$ cat src/rtl/fetch_unit.sv
`default_nettype none
// ============================================================================
// Module      : fetch_unit
// Description : Instruction fetch stage of the 16-bit CPU. Drives the
//               InstrMem address/write port, loads programs into InstrMem,
//               fetches sequentially into the IF/ID register, and handles
//               branch redirect, stall and halt.
// Revision    : 1.0 - initial release
// ============================================================================
module fetch_unit #(
    parameter int                ADDR_W    = 10,
    parameter int                DATA_W    = 16,
    parameter int                RESET_PC  = 0,
    parameter logic [DATA_W-1:0] HALT_WORD = {DATA_W{1'b1}}
) (
    input  logic              clk,
    input  logic              rst,
    input  logic              start,
    input  logic              load_start,
    input  logic              load_valid,
    input  logic [DATA_W-1:0] load_data,
    input  logic              load_done,
    input  logic              stall,
    input  logic              branch_taken,
    input  logic [ADDR_W-1:0] branch_target,
    input  logic [DATA_W-1:0] instr_in,
    output logic [ADDR_W-1:0] pc_out,
    output logic              mem_we,
    output logic [DATA_W-1:0] mem_wdata,
    output logic [DATA_W-1:0] instr_out,
    output logic [ADDR_W-1:0] instr_pc,
    output logic              valid_out,
    output logic [1:0]        state_out
);

    localparam logic [ADDR_W-1:0] C_RESET_PC  = ADDR_W'(RESET_PC);
    localparam logic [ADDR_W-1:0] C_LOAD_BASE = '0;
    localparam logic [ADDR_W-1:0] C_PC_STEP   = ADDR_W'(1);

    typedef enum logic [1:0] {
        S_IDLE = 2'd0,
        S_LOAD = 2'd1,
        S_RUN  = 2'd2,
        S_HALT = 2'd3
    } state_t;

    state_t              r_state;
    logic [ADDR_W-1:0]   r_pc;
    logic [DATA_W-1:0]   r_instr;
    logic [ADDR_W-1:0]   r_instr_pc;
    logic                r_valid;

    logic [ADDR_W-1:0]   w_pc_inc;
    logic                w_is_halt;
    logic                w_load_write;

    // Next sequential address; natural overflow gives the wrap to 0.
    assign w_pc_inc     = r_pc + C_PC_STEP;
    assign w_is_halt    = (instr_in == HALT_WORD);
    // Write strobe is combinational so an async reset removes it at once.
    assign w_load_write = (r_state == S_LOAD) && load_valid;

    assign pc_out    = r_pc;
    assign mem_we    = w_load_write;
    assign mem_wdata = load_data;
    assign instr_out = r_instr;
    assign instr_pc  = r_instr_pc;
    assign valid_out = r_valid;
    assign state_out = r_state;

    // Fetch state machine, program counter and IF/ID register.
    always_ff @(posedge clk or posedge rst) begin
        if (rst) begin
            r_state    <= S_IDLE;
            r_pc       <= C_RESET_PC;
            r_instr    <= '0;
            r_instr_pc <= '0;
            r_valid    <= 1'b0;
        end else begin
            case (r_state)
                // IDLE and HALT share entry rules; load_start outranks start.
                S_IDLE, S_HALT: begin
                    r_valid <= 1'b0;
                    if (load_start) begin
                        r_state <= S_LOAD;
                        r_pc    <= C_LOAD_BASE;
                    end else if (start) begin
                        r_state <= S_RUN;
                        r_pc    <= C_RESET_PC;
                    end
                end

                S_LOAD: begin
                    r_valid <= 1'b0;
                    if (load_valid) begin
                        r_pc <= w_pc_inc;
                    end
                    // A write in the same cycle as load_done still lands;
                    // only the address bookkeeping is replaced.
                    if (load_done) begin
                        r_state <= S_IDLE;
                        r_pc    <= C_RESET_PC;
                    end
                end

                S_RUN: begin
                    if (branch_taken) begin
                        // Word read this cycle is wrong-path: drop it.
                        r_pc    <= branch_target;
                        r_valid <= 1'b0;
                    end else if (!stall) begin
                        r_instr    <= instr_in;
                        r_instr_pc <= r_pc;
                        r_valid    <= 1'b1;
                        if (w_is_halt) begin
                            r_state <= S_HALT;
                        end else begin
                            r_pc <= w_pc_inc;
                        end
                    end
                end

                default: begin
                    r_state <= S_IDLE;
                    r_valid <= 1'b0;
                end
            endcase
        end
    end

endmodule
`default_nettype wire

$ cat config.mk
export PLATFORM = asap7
export DESIGN_NAME = fetch_unit
export DESIGN_NICKNAME = d
export VERILOG_FILES = /design/src/rtl/fetch_unit.sv
export SDC_FILE = /design/constraint.sdc
export NUM_CORES = 1
export LEC_CHECK = 0
export BUFFER_PORTS_ARGS = -buffer_cell BUFx4_ASAP7_75t_R
export CORE_MARGIN = 1
export CORE_UTILIZATION = 45
export CORNER = TC
export CTS_BUF_LIST = BUFx8_ASAP7_75t_R
export DETAILED_ROUTE_END_ITERATION = 8
export PLACE_DENSITY = 0.75
export SLEW_MARGIN = 20
export SYNTH_ARGS = -nofsm -noshare
export SYNTH_HDL_FRONTEND = slang
export SYNTH_SLANG_ARGS = --single-unit
$ cat constraint.sdc
# times in ps, capacitances in fF
create_clock -name clk -period 340 [get_ports clk]
set_input_delay 34 -clock clk [delete_from_list [all_inputs] [get_ports clk]]
set_output_delay 34 -clock clk [all_outputs]
set_load 0.5 [all_outputs]
* Word-level counts from Yosys, hierarchy flattened
Cells that the tools add are included.
** Operators by class
- Reductions and logical operators :: 7
- Add/subtract/negate cells :: 1
- Multiplexer cells :: 18
- Equality and inequality tests :: 12
- Bitwise logic cells :: 2
** Operators with widths (count)
- $mux 10 :: 7
- $pmux 10 s3 :: 1
- $eq 16x16->1 const B :: 1
- $mux 2 :: 6
- $ne 3x3->1 const B :: 4
- $add 10x1->10 const B :: 1
- $ne 2x2->1 const B :: 4
- $pmux 2 s3 :: 1
- $reduce_and 5->1 :: 1
- $eq 2x2->1 const B :: 2
- $reduce_and 4->1 :: 1
- $reduce_and 3->1 :: 1
- $reduce_or 3->1 :: 1
- $eq 2x1->1 const B :: 1
- $logic_not 2->1 :: 1
- $mux 1 :: 2
- $not 1->1 :: 2
- $pmux 1 s2 :: 1
- $reduce_or 2->1 :: 1
- $logic_and 1x1->1 :: 1
** Storage, ports and cells
- Output and inout port bits :: 56
- Input bits :: 50
- Register bits :: 39
- Word-level logic and storage cells :: 45

* Depth between registers and ports, before layout
Gate-level depths: netlist of run 1.
- Depth in word-level cells :: 5
- Gate-level depth with buffers :: 8

* Worst setup path after synthesis of run 1
OpenSTA, ideal clock, no wires.
- Path type :: flip-flop to flip-flop
- From :: register r_pc[0], in the netlist pc_out[0]
- To :: register r_pc[9], in the netlist pc_out[9]
- Setup slack :: 80.1 ps
- Buffers on the path :: 1
- Clock period less this slack :: 259.9 ps
- Stages on the path, launching flop included :: 7
- Library setup time :: 8.3 ps
- Data arrival time :: 251.6 ps
- Cells stage by stage :: DFFASRHQNx1 > OR3x1 > BUFx3 > OR3x1 > OR3x1 > AO32x1 > OA21x2
** Between the ends
- Longest elaborated chain between the ends :: 5
** Ends and longest elaborated chain
- start, declared :: line 48 : logic [ADDR_W-1:0] r_pc;
- start signal, assigned :: line 96 : r_pc <= w_pc_inc;
- start signal, assigned :: line 109 : r_pc <= branch_target;
- start signal, assigned :: line 118 : r_pc <= w_pc_inc;
- $add 10x1->10 * :: line 58 : assign w_pc_inc = r_pc + C_PC_STEP;
- $mux 10 :: line 115 : if (w_is_halt) begin
- $mux 10 :: line 111 : end else if (!stall) begin
- $mux 10 :: line 107 : if (branch_taken) begin
- $pmux 10 s3 * :: line 80 : case (r_state)
Every way passes the cells marked *; elsewhere a longest branch is shown, timed or not. The select of a mux whose other input is x is not followed.
A chain may end at the register's enable or synchronous reset.

* Worst setup path after layout of run 1
- From :: register r_state[1], in the netlist state_out[1]
- To :: register r_pc[3], in the netlist pc_out[3]
** Between the ends
- Longest elaborated chain between the ends :: 4
** Ends and longest elaborated chain
- start, declared :: line 47 : state_t r_state;
- start signal, assigned :: line 74 : r_state <= S_IDLE;
- start signal, assigned :: line 85 : r_state <= S_LOAD;
- start signal, assigned :: line 88 : r_state <= S_RUN;
- $eq 2x2->1 or $logic_not 2->1 (tied branches) :: line 80
- $reduce_or 2->1
- $ne 3x3->1 (no line)
- $reduce_and 4->1 (no line)
Parallel ways exist; a longest one is shown, timed or not.

==> results.sh, run 1 <==
export IMPL_slew_limit_headroom_pct=60.17
export IMPL_grt_start_max_net_pins=40
export IMPL_ratio_of_cells_with_drive_above_1_in_the_final_layout_pct=42.52
export IMPL_design_die_area_um2=113.2
export IMPL_finalNonFillerCells=403
export IMPL_route_layer_m2_wl_um=256
export IMPL_num_nets_final=390
export IMPL_first_iter_violations=97
export IMPL_clockBufferDepth=2
export IMPL_floorplan_initialDensity_pct=46.72
export IMPL_detail_route_drc_violations=0
export IMPL_final_max_slew_viol_count=0
export IMPL_power_density_mw_per_mm2=17360
export IMPL_postCtsSetupRepairBufs=0
export IMPL_seq_total_area_yosys_pct=44.03
export IMPL_io_pin_count=106
export IMPL_m4_wirelength_um=59
export IMPL_rsz_0062_raised_after_global_routing="no"
export IMPL_place_port_buffers=73
export IMPL_vias_per_cell=6.022
export IMPL_status="finished clean"
export IMPL_detail_route_wl_per_cell_um=1.655
export IMPL_vias=2427
export IMPL_post_synthesis_instance_area_um2=33.58
export IMPL_seqPwrFrac_pct=37.2
export IMPL_grt_pass1_vias=2328
export IMPL_clkPwrFrac_pct=12.8
export IMPL_syn_inst=245
export IMPL_core_rowCount=31
export IMPL_cts_max_level=2
export IMPL_core_area_um2=71.86
export IMPL_most_numerous_cell_types_in_the_synthesized_netlist="INVx1 (42), DFFASRHQNx1 (39), OA21x2 (35)"
export IMPL_fp_dieH_um=10.64
export IMPL_final_area_um2=43.52
export IMPL_wl_m3_um=307
export IMPL_grt_overflow_total=0
export IMPL_power_leakage_nw=32.82
export IMPL_ff2ff_setup_slack_ps=38
export IMPL_setup_total_negative_slack_ps=0
export IMPL_place_detailed_hpwl_um=523.2
export IMPL_comb_power_share_pct=50.0
export IMPL_wire_length_of_the_first_global_routing_pass_um=1073
export IMPL_yosysWarnings=1
export IMPL_route_antenna_remaining_nets=0
export IMPL_synth_area_leaders="DFFASRHQNx1 (44%), OA21x2 (11%), NAND2x1 (7.8%)"
export IMPL_antenna_cells_inserted=0
export IMPL_criticalPathCategory="register to register"
export IMPL_startpoint_type="register"
export IMPL_finalHoldViolations=0
export IMPL_asyncSetResetFlopFracSynth_pct=100.0
export IMPL_post_synth_num_cell_types=32
export IMPL_drt_pass1_iter_count=2
export IMPL_timing_fmax_ghz=3.306
export IMPL_internal_power_mw=0.5150
export IMPL_timing_clock_skew_ps=2.609
export IMPL_critPathArrivalTime_ps=332
export IMPL_ys_flop_type="DFFASRHQNx1"
export IMPL_area_overhead_of_the_layout_relative_to_synthesis_pct=29.61
export IMPL_setup_viol=0
export IMPL_critPathLaunch="state_out[1]$_DFFE_PP0P_"
export IMPL_cts_made_buffers=5
export IMPL_netlist_top_cell_by_area="DFFASRHQNx1"
export IMPL_route_final_wire_length_um=667
export IMPL_postSynthAreaPerCell_um2=0.1371
export IMPL_synth_most_common_cell="INVx1"
export IMPL_postCtsResizedCells=0
export IMPL_crit_path_end_kind="register"
export IMPL_dp_cells=395
export IMPL_worst_setup_path_endpoint="pc_out[3]$_DFFE_PP0P_"
export IMPL_clock_root_buffer="BUFx8"
export IMPL_critical_path_required_ps=370
export IMPL_clk_latency_worst_skew_pair_ps=48
export IMPL_worst_setup_hold_path_clk_slew_ps=16
export IMPL_hold_worst_slack_ps=2.901
export IMPL_synth_largest_type_area_fraction_pct=44.03
export IMPL_p_sw_share_pct=31.82
export IMPL_cts_hold_repair_buffers=0
export IMPL_pre_cts_slack_ps=42.09
export IMPL_hold_path_startpoint="stall"
export IMPL_number_of_maximum_capacitance_violations=0
export IMPL_layout_setup_ws_ps=37.55
export IMPL_finalCritPeriodShare_pct=88.96
export IMPL_globalRouteTotalUtil_pct=7.304
export IMPL_rr_worst_depth=6
export IMPL_period_needed_ps=302.5
export IMPL_chipWidth_um=10.64
export IMPL_placed_cell_area_um2=42.50
export IMPL_max_slew_worst_pin_slew_ps=127.5
export IMPL_critical_path_reg2reg_startpoint="state_out[1]$_DFFE_PP0P_"
export IMPL_hold_path_class="input pin to register"
export IMPL_vdd_ir_drop_max_mv=3.829
export IMPL_fill_cells=416
export IMPL_crit_path_max_fanout=10
export IMPL_gpl_final_weighted_congestion=0.5183
export IMPL_power_net_switching_mw=0.2403
export IMPL_ys_seq_elements=39
export IMPL_cts_num_sinks=39
export IMPL_tritoncts_clock_tree="built"
export IMPL_r2r_endpoint="pc_out[3]$_DFFE_PP0P_"
-- flip-flops by register name, summed over array words and instances (netlist names) --
register and count:
instr_pc 10, valid_out 1, pc_out 10, state_out 2, instr_out 16
-- cell families after synthesis --
group / after synthesis / synth area share (%)
and+or+nand+nor: 61 / 17.54
AOI/OAI and AO/OA: 68 / 23.19
xor gates and xnor gates: 3 / 1.433
DFF: 39 / 44.03
other: 1 / 0.1303
buffers and inverters: 73 / 13.68
-- per-layer routing --
layer / up-vias / track usage (%)
M1: 936 / -
M2: 1269 / 16.76
M3: 141 / 13.27
M4: 77 / 2.560
M5: 4 / 3.413
M6: 0 / 0.1160
M7: - / 0
-- per-stage QoR --
stage	util, %	total power, mW
finish	60.56	0.7553
global route	60.56	0.7849
CTS	60.56	0.7608
detailed placement	59.14	0.6644
global placement	59.14	0.6604
floorplan	-	0.5304
-- cell type report --
type	count	area (um2)	area share, %
well taps	62	1.808	4.154
clock buffers	5	0.8748	2.010
clock inverters	3	0.1458	0.3350
multi-input cells	132	14.16	32.53
inverters	44	2.012	4.623
tie cells	39	1.706	3.920
flip-flops and latches	39	14.78	33.97
repair buffers	79	8.034	18.46
-- how the worst min path moves through the flow --
stage / to / slack [ps] / cells after the start
floorplan: valid_out$_DFFE_PP0P_ / 31 / 1
CTS: valid_out$_DFFE_PP0P_ / 3 / 2
global route: valid_out$_DFFE_PP0P_ / 3 / 2
finish: valid_out$_DFFE_PP0P_ / 3 / 2
global placement: valid_out$_DFFE_PP0P_ / 56 / 2
detailed placement: valid_out$_DFFE_PP0P_ / 56 / 2
-- placed cells by master (no fill, tap or decap), types with 4 or more instances in the layout --
cell	netlist	final
DFFASRHQNx1	39	39
NAND2x1	30	30
AND3x1	7	7
AO21x1	4	4
OR3x1	5	5
AND2x2	5	5
TIEHIx1	1	39
BUFx8	0	5
AO32x1	9	9
BUFx3	5	5
OAI21x1	8	8
OA21x2	35	35
BUFx4	1	73
INVx1	42	44
-- critical path: stages, from the launching register on --
cell and delay [ps]:
DFFASRHQNx1 88, INVx4 20, AND2x2 32, AO221x1 65, BUFx3 40, OAI21x1 13, OA21x2 24
-- power groups by stage --
stage | Combinational, mW | Sequential (mW) | Clock, mW
floorplan | 0.262 | 0.268 | 0
global placement | 0.377 | 0.283 | 0
detailed placement | 0.380 | 0.284 | 0
CTS | 0.381 | 0.281 | 0.0982
global route | 0.398 | 0.285 | 0.102
finish | 0.378 | 0.281 | 0.0964
No activity file was read; power rests on OpenSTA's default activity.
==> inputs of run 2 (changes only) <==
--- a/config.mk
+++ b/config.mk
@@ -13,6 +13,8 @@
 export DETAILED_ROUTE_END_ITERATION = 8
 export PLACE_DENSITY = 0.75
+export SKIP_CTS_REPAIR_TIMING = 1
 export SLEW_MARGIN = 20
 export SYNTH_ARGS = -nofsm -noshare
 export SYNTH_HDL_FRONTEND = slang
 export SYNTH_SLANG_ARGS = --single-unit
+export TNS_END_PERCENT = 5
==> constraint.sdc (replaced) <==
# times in ps, capacitances in fF
create_clock -name clk -period 340 [get_ports clk]
set_input_delay 0 -clock clk [delete_from_list [all_inputs] [get_ports clk]]
set_output_delay 0 -clock clk [all_outputs]
set_load 0.5 [all_outputs]
==> run 2 against run 1 <==
  * The run now ends with hold timing unresolved
  * Combinational power increased by 2%
  * Critical endpoint is now pc_out[9]$_DFFE_PP0P_
  * Critical path type unchanged
  * Worst setup slack better by 1.2 ps
  * Fmax rose by 0.39%
==> results.sh, run 2 (same netlist as run 1, synthesis figures left out) <==
export IMPL_drt_pass1_iter_count=3
export IMPL_setup_total_negative_slack_ps=0
export IMPL_timing_clock_skew_ps=2.838
export IMPL_finalNonFillerCells=438
export IMPL_design_die_area_um2=113.2
export IMPL_detail_route_drc_violations=0
export IMPL_rsz_0062_raised_after_global_routing="no"
export IMPL_final_common_cell="BUFx4"
export IMPL_route_layer_m2_wl_um=250
export IMPL_critical_path_slowest_cell="DFFASRHQNx1"
export IMPL_cp_top_family="compound AO/OA/AOI/OAI gates"
export IMPL_failed_checks="hold timing"
export IMPL_place_port_buffers=73
export IMPL_internal_power_mw=0.5228
export IMPL_hold_path_class="input pin to asynchronous set/reset pin"
export IMPL_area_overhead_of_the_layout_relative_to_synthesis_pct=37.43
export IMPL_setup_viol=0
export IMPL_num_nets_final=425
export IMPL_timing_fmax_ghz=3.319
export IMPL_worst_setup_hold_path_clk_slew_ps=17
export IMPL_final_cell_mix="BUFx4 (73), INVx1 (42), DFFASRHQNx1 (39), TIEHIx1 (39), BUFx2 (36)"
export IMPL_period_needed_ps=301.3
export IMPL_fp_dieH_um=10.64
export IMPL_status="finished, violations left"
export IMPL_detail_route_wl_per_cell_um=1.594
export IMPL_power_density_mw_per_mm2=16700
export IMPL_route_final_wire_length_um=698
export IMPL_clockBufferDepth=2
export IMPL_p_sw_share_pct=32.17
export IMPL_vdd_ir_drop_max_mv=3.725
export IMPL_m4_wirelength_um=68
export IMPL_slew_limit_headroom_pct=59.65
export IMPL_pre_cts_slack_ps=42.34
export IMPL_finalCritPeriodShare_pct=88.61
export IMPL_clk_latency_worst_skew_pair_ps=48
export IMPL_comb_power_share_pct=50.2
export IMPL_final_area_um2=46.15
export IMPL_final_max_slew_viol_count=0
export IMPL_cts_max_level=2
export IMPL_cts_made_buffers=5
export IMPL_crit_path_max_incr_delay_ps=87
export IMPL_layout_setup_ws_ps=38.71
export IMPL_finalHoldViolations=7
export IMPL_grt_overflow_total=0
export IMPL_design_power_total_mw=0.7708
export IMPL_post_layout_util_pct=64.21
export IMPL_crit_path_end_kind="register"
export IMPL_antenna_cells_inserted=0
export IMPL_startpoint_type="register"
export IMPL_number_of_maximum_capacitance_violations=0
export IMPL_core_area_um2=71.86
export IMPL_wl_m3_um=330
export IMPL_seqPwrFrac_pct=36.4
export IMPL_tritoncts_clock_tree="built"
export IMPL_place_detailed_hpwl_um=533
export IMPL_critical_path_cell_chain="INVx4, AND2x2, AO221x1, BUFx3, OAI21x1, OA21x2"
export IMPL_gpl_final_weighted_congestion=0.5088
export IMPL_placed_cell_area_um2=42.41
export IMPL_power_net_switching_mw=0.2479
export IMPL_ratio_of_cells_with_drive_above_1_in_the_final_layout_pct=48.40
export IMPL_worstPathBufferInverterCount=2
export IMPL_power_leakage_nw=35.31
export IMPL_wire_length_of_the_first_global_routing_pass_um=1070
export IMPL_first_iter_violations=54
export IMPL_max_slew_worst_pin_slew_ps=129.1
export IMPL_grt_pass1_vias=2378
export IMPL_hold_worst_slack_ps=-4.358
export IMPL_floorplan_initialDensity_pct=46.72
export IMPL_critical_path_required_ps=371
export IMPL_clock_root_buffer="BUFx8"
export IMPL_io_pin_count=106
export IMPL_largest_register_ffs=16
export IMPL_clkPwrFrac_pct=13.4
export IMPL_dp_cells=394
export IMPL_vias_per_cell=6.048
export IMPL_chipWidth_um=10.64
export IMPL_crit_path_max_fanout=9
export IMPL_grt_start_max_net_pins=47
export IMPL_vias=2649
export IMPL_critPathArrivalTime_ps=332
export IMPL_criticalPathCategory="register to register"
export IMPL_cts_num_sinks=39
export IMPL_route_antenna_remaining_nets=0
export IMPL_globalRouteTotalUtil_pct=7.285
export IMPL_core_rowCount=31
## run 2: cell types whose count changed in the layout (fill, tap and decap cells not counted)
cell / before / now
INVx1: 44 / 42
INVx3: 0 / 1
INVx5: 0 / 1
BUFx2: 0 / 36
BUFx3: 5 / 4
## run 2: area by class of cell
class	instances	area (um2)
clock buffer	5	0.8748
clock inverter	3	0.2333
fill	403	25.72
inverter	44	2.012
multi-input combinational	132	14.16
sequential	39	14.78
tap	62	1.808
tie	39	1.706
timing repair buffer	114	10.57
## run 2: final timing paths
path	from	endpoint	slack [ps]	depth (start not counted)
worst max-delay path	state_out[1]$_DFFE_PP0P_	pc_out[9]$_DFFE_PP0P_	39	6
worst min-delay path	rst	instr_out[6]$_DFFE_PP0P_	-4	3
worst max register to register	state_out[1]$_DFFE_PP0P_	pc_out[9]$_DFFE_PP0P_	39	6
worst min register to register	instr_pc[8]$_DFFE_PP0P_	instr_pc[8]$_DFFE_PP0P_	71	2
max in group asynchronous	rst	pc_out[7]$_DFFE_PP0P_	310	3
min in group clk	load_data[11]	mem_wdata[11]	0.01	0
## run 2: worst reg2reg max path, stage by stage (launching register included)
cell,delay (ps)
DFFASRHQNx1,87
INVx4,21
AND2x2,33
AO221x1,63
BUFx3,42
OAI21x1,15
OA21x2,24
## run 2: power groups by stage
stage                     Sequential (mW)  Clock, mW  Combinational [mW]
final                               0.281      0.103               0.387
after global routing                0.285      0.108               0.407
after CTS                           0.282      0.105               0.381
after detailed placement            0.285          0               0.380
after global placement              0.284          0               0.376
after floorplan                     0.268          0               0.262
## run 2: routing by layer
| metal | GRT usage [%] | vias up |
|---|---|---|
| M1 | - | 1006 |
| M2 | 15.19 | 1405 |
| M3 | 14.19 | 160 |
| M4 | 2.957 | 74 |
| M5 | 3.413 | 4 |
| M6 | 0.1160 | 0 |
| M7 | 0 | - |
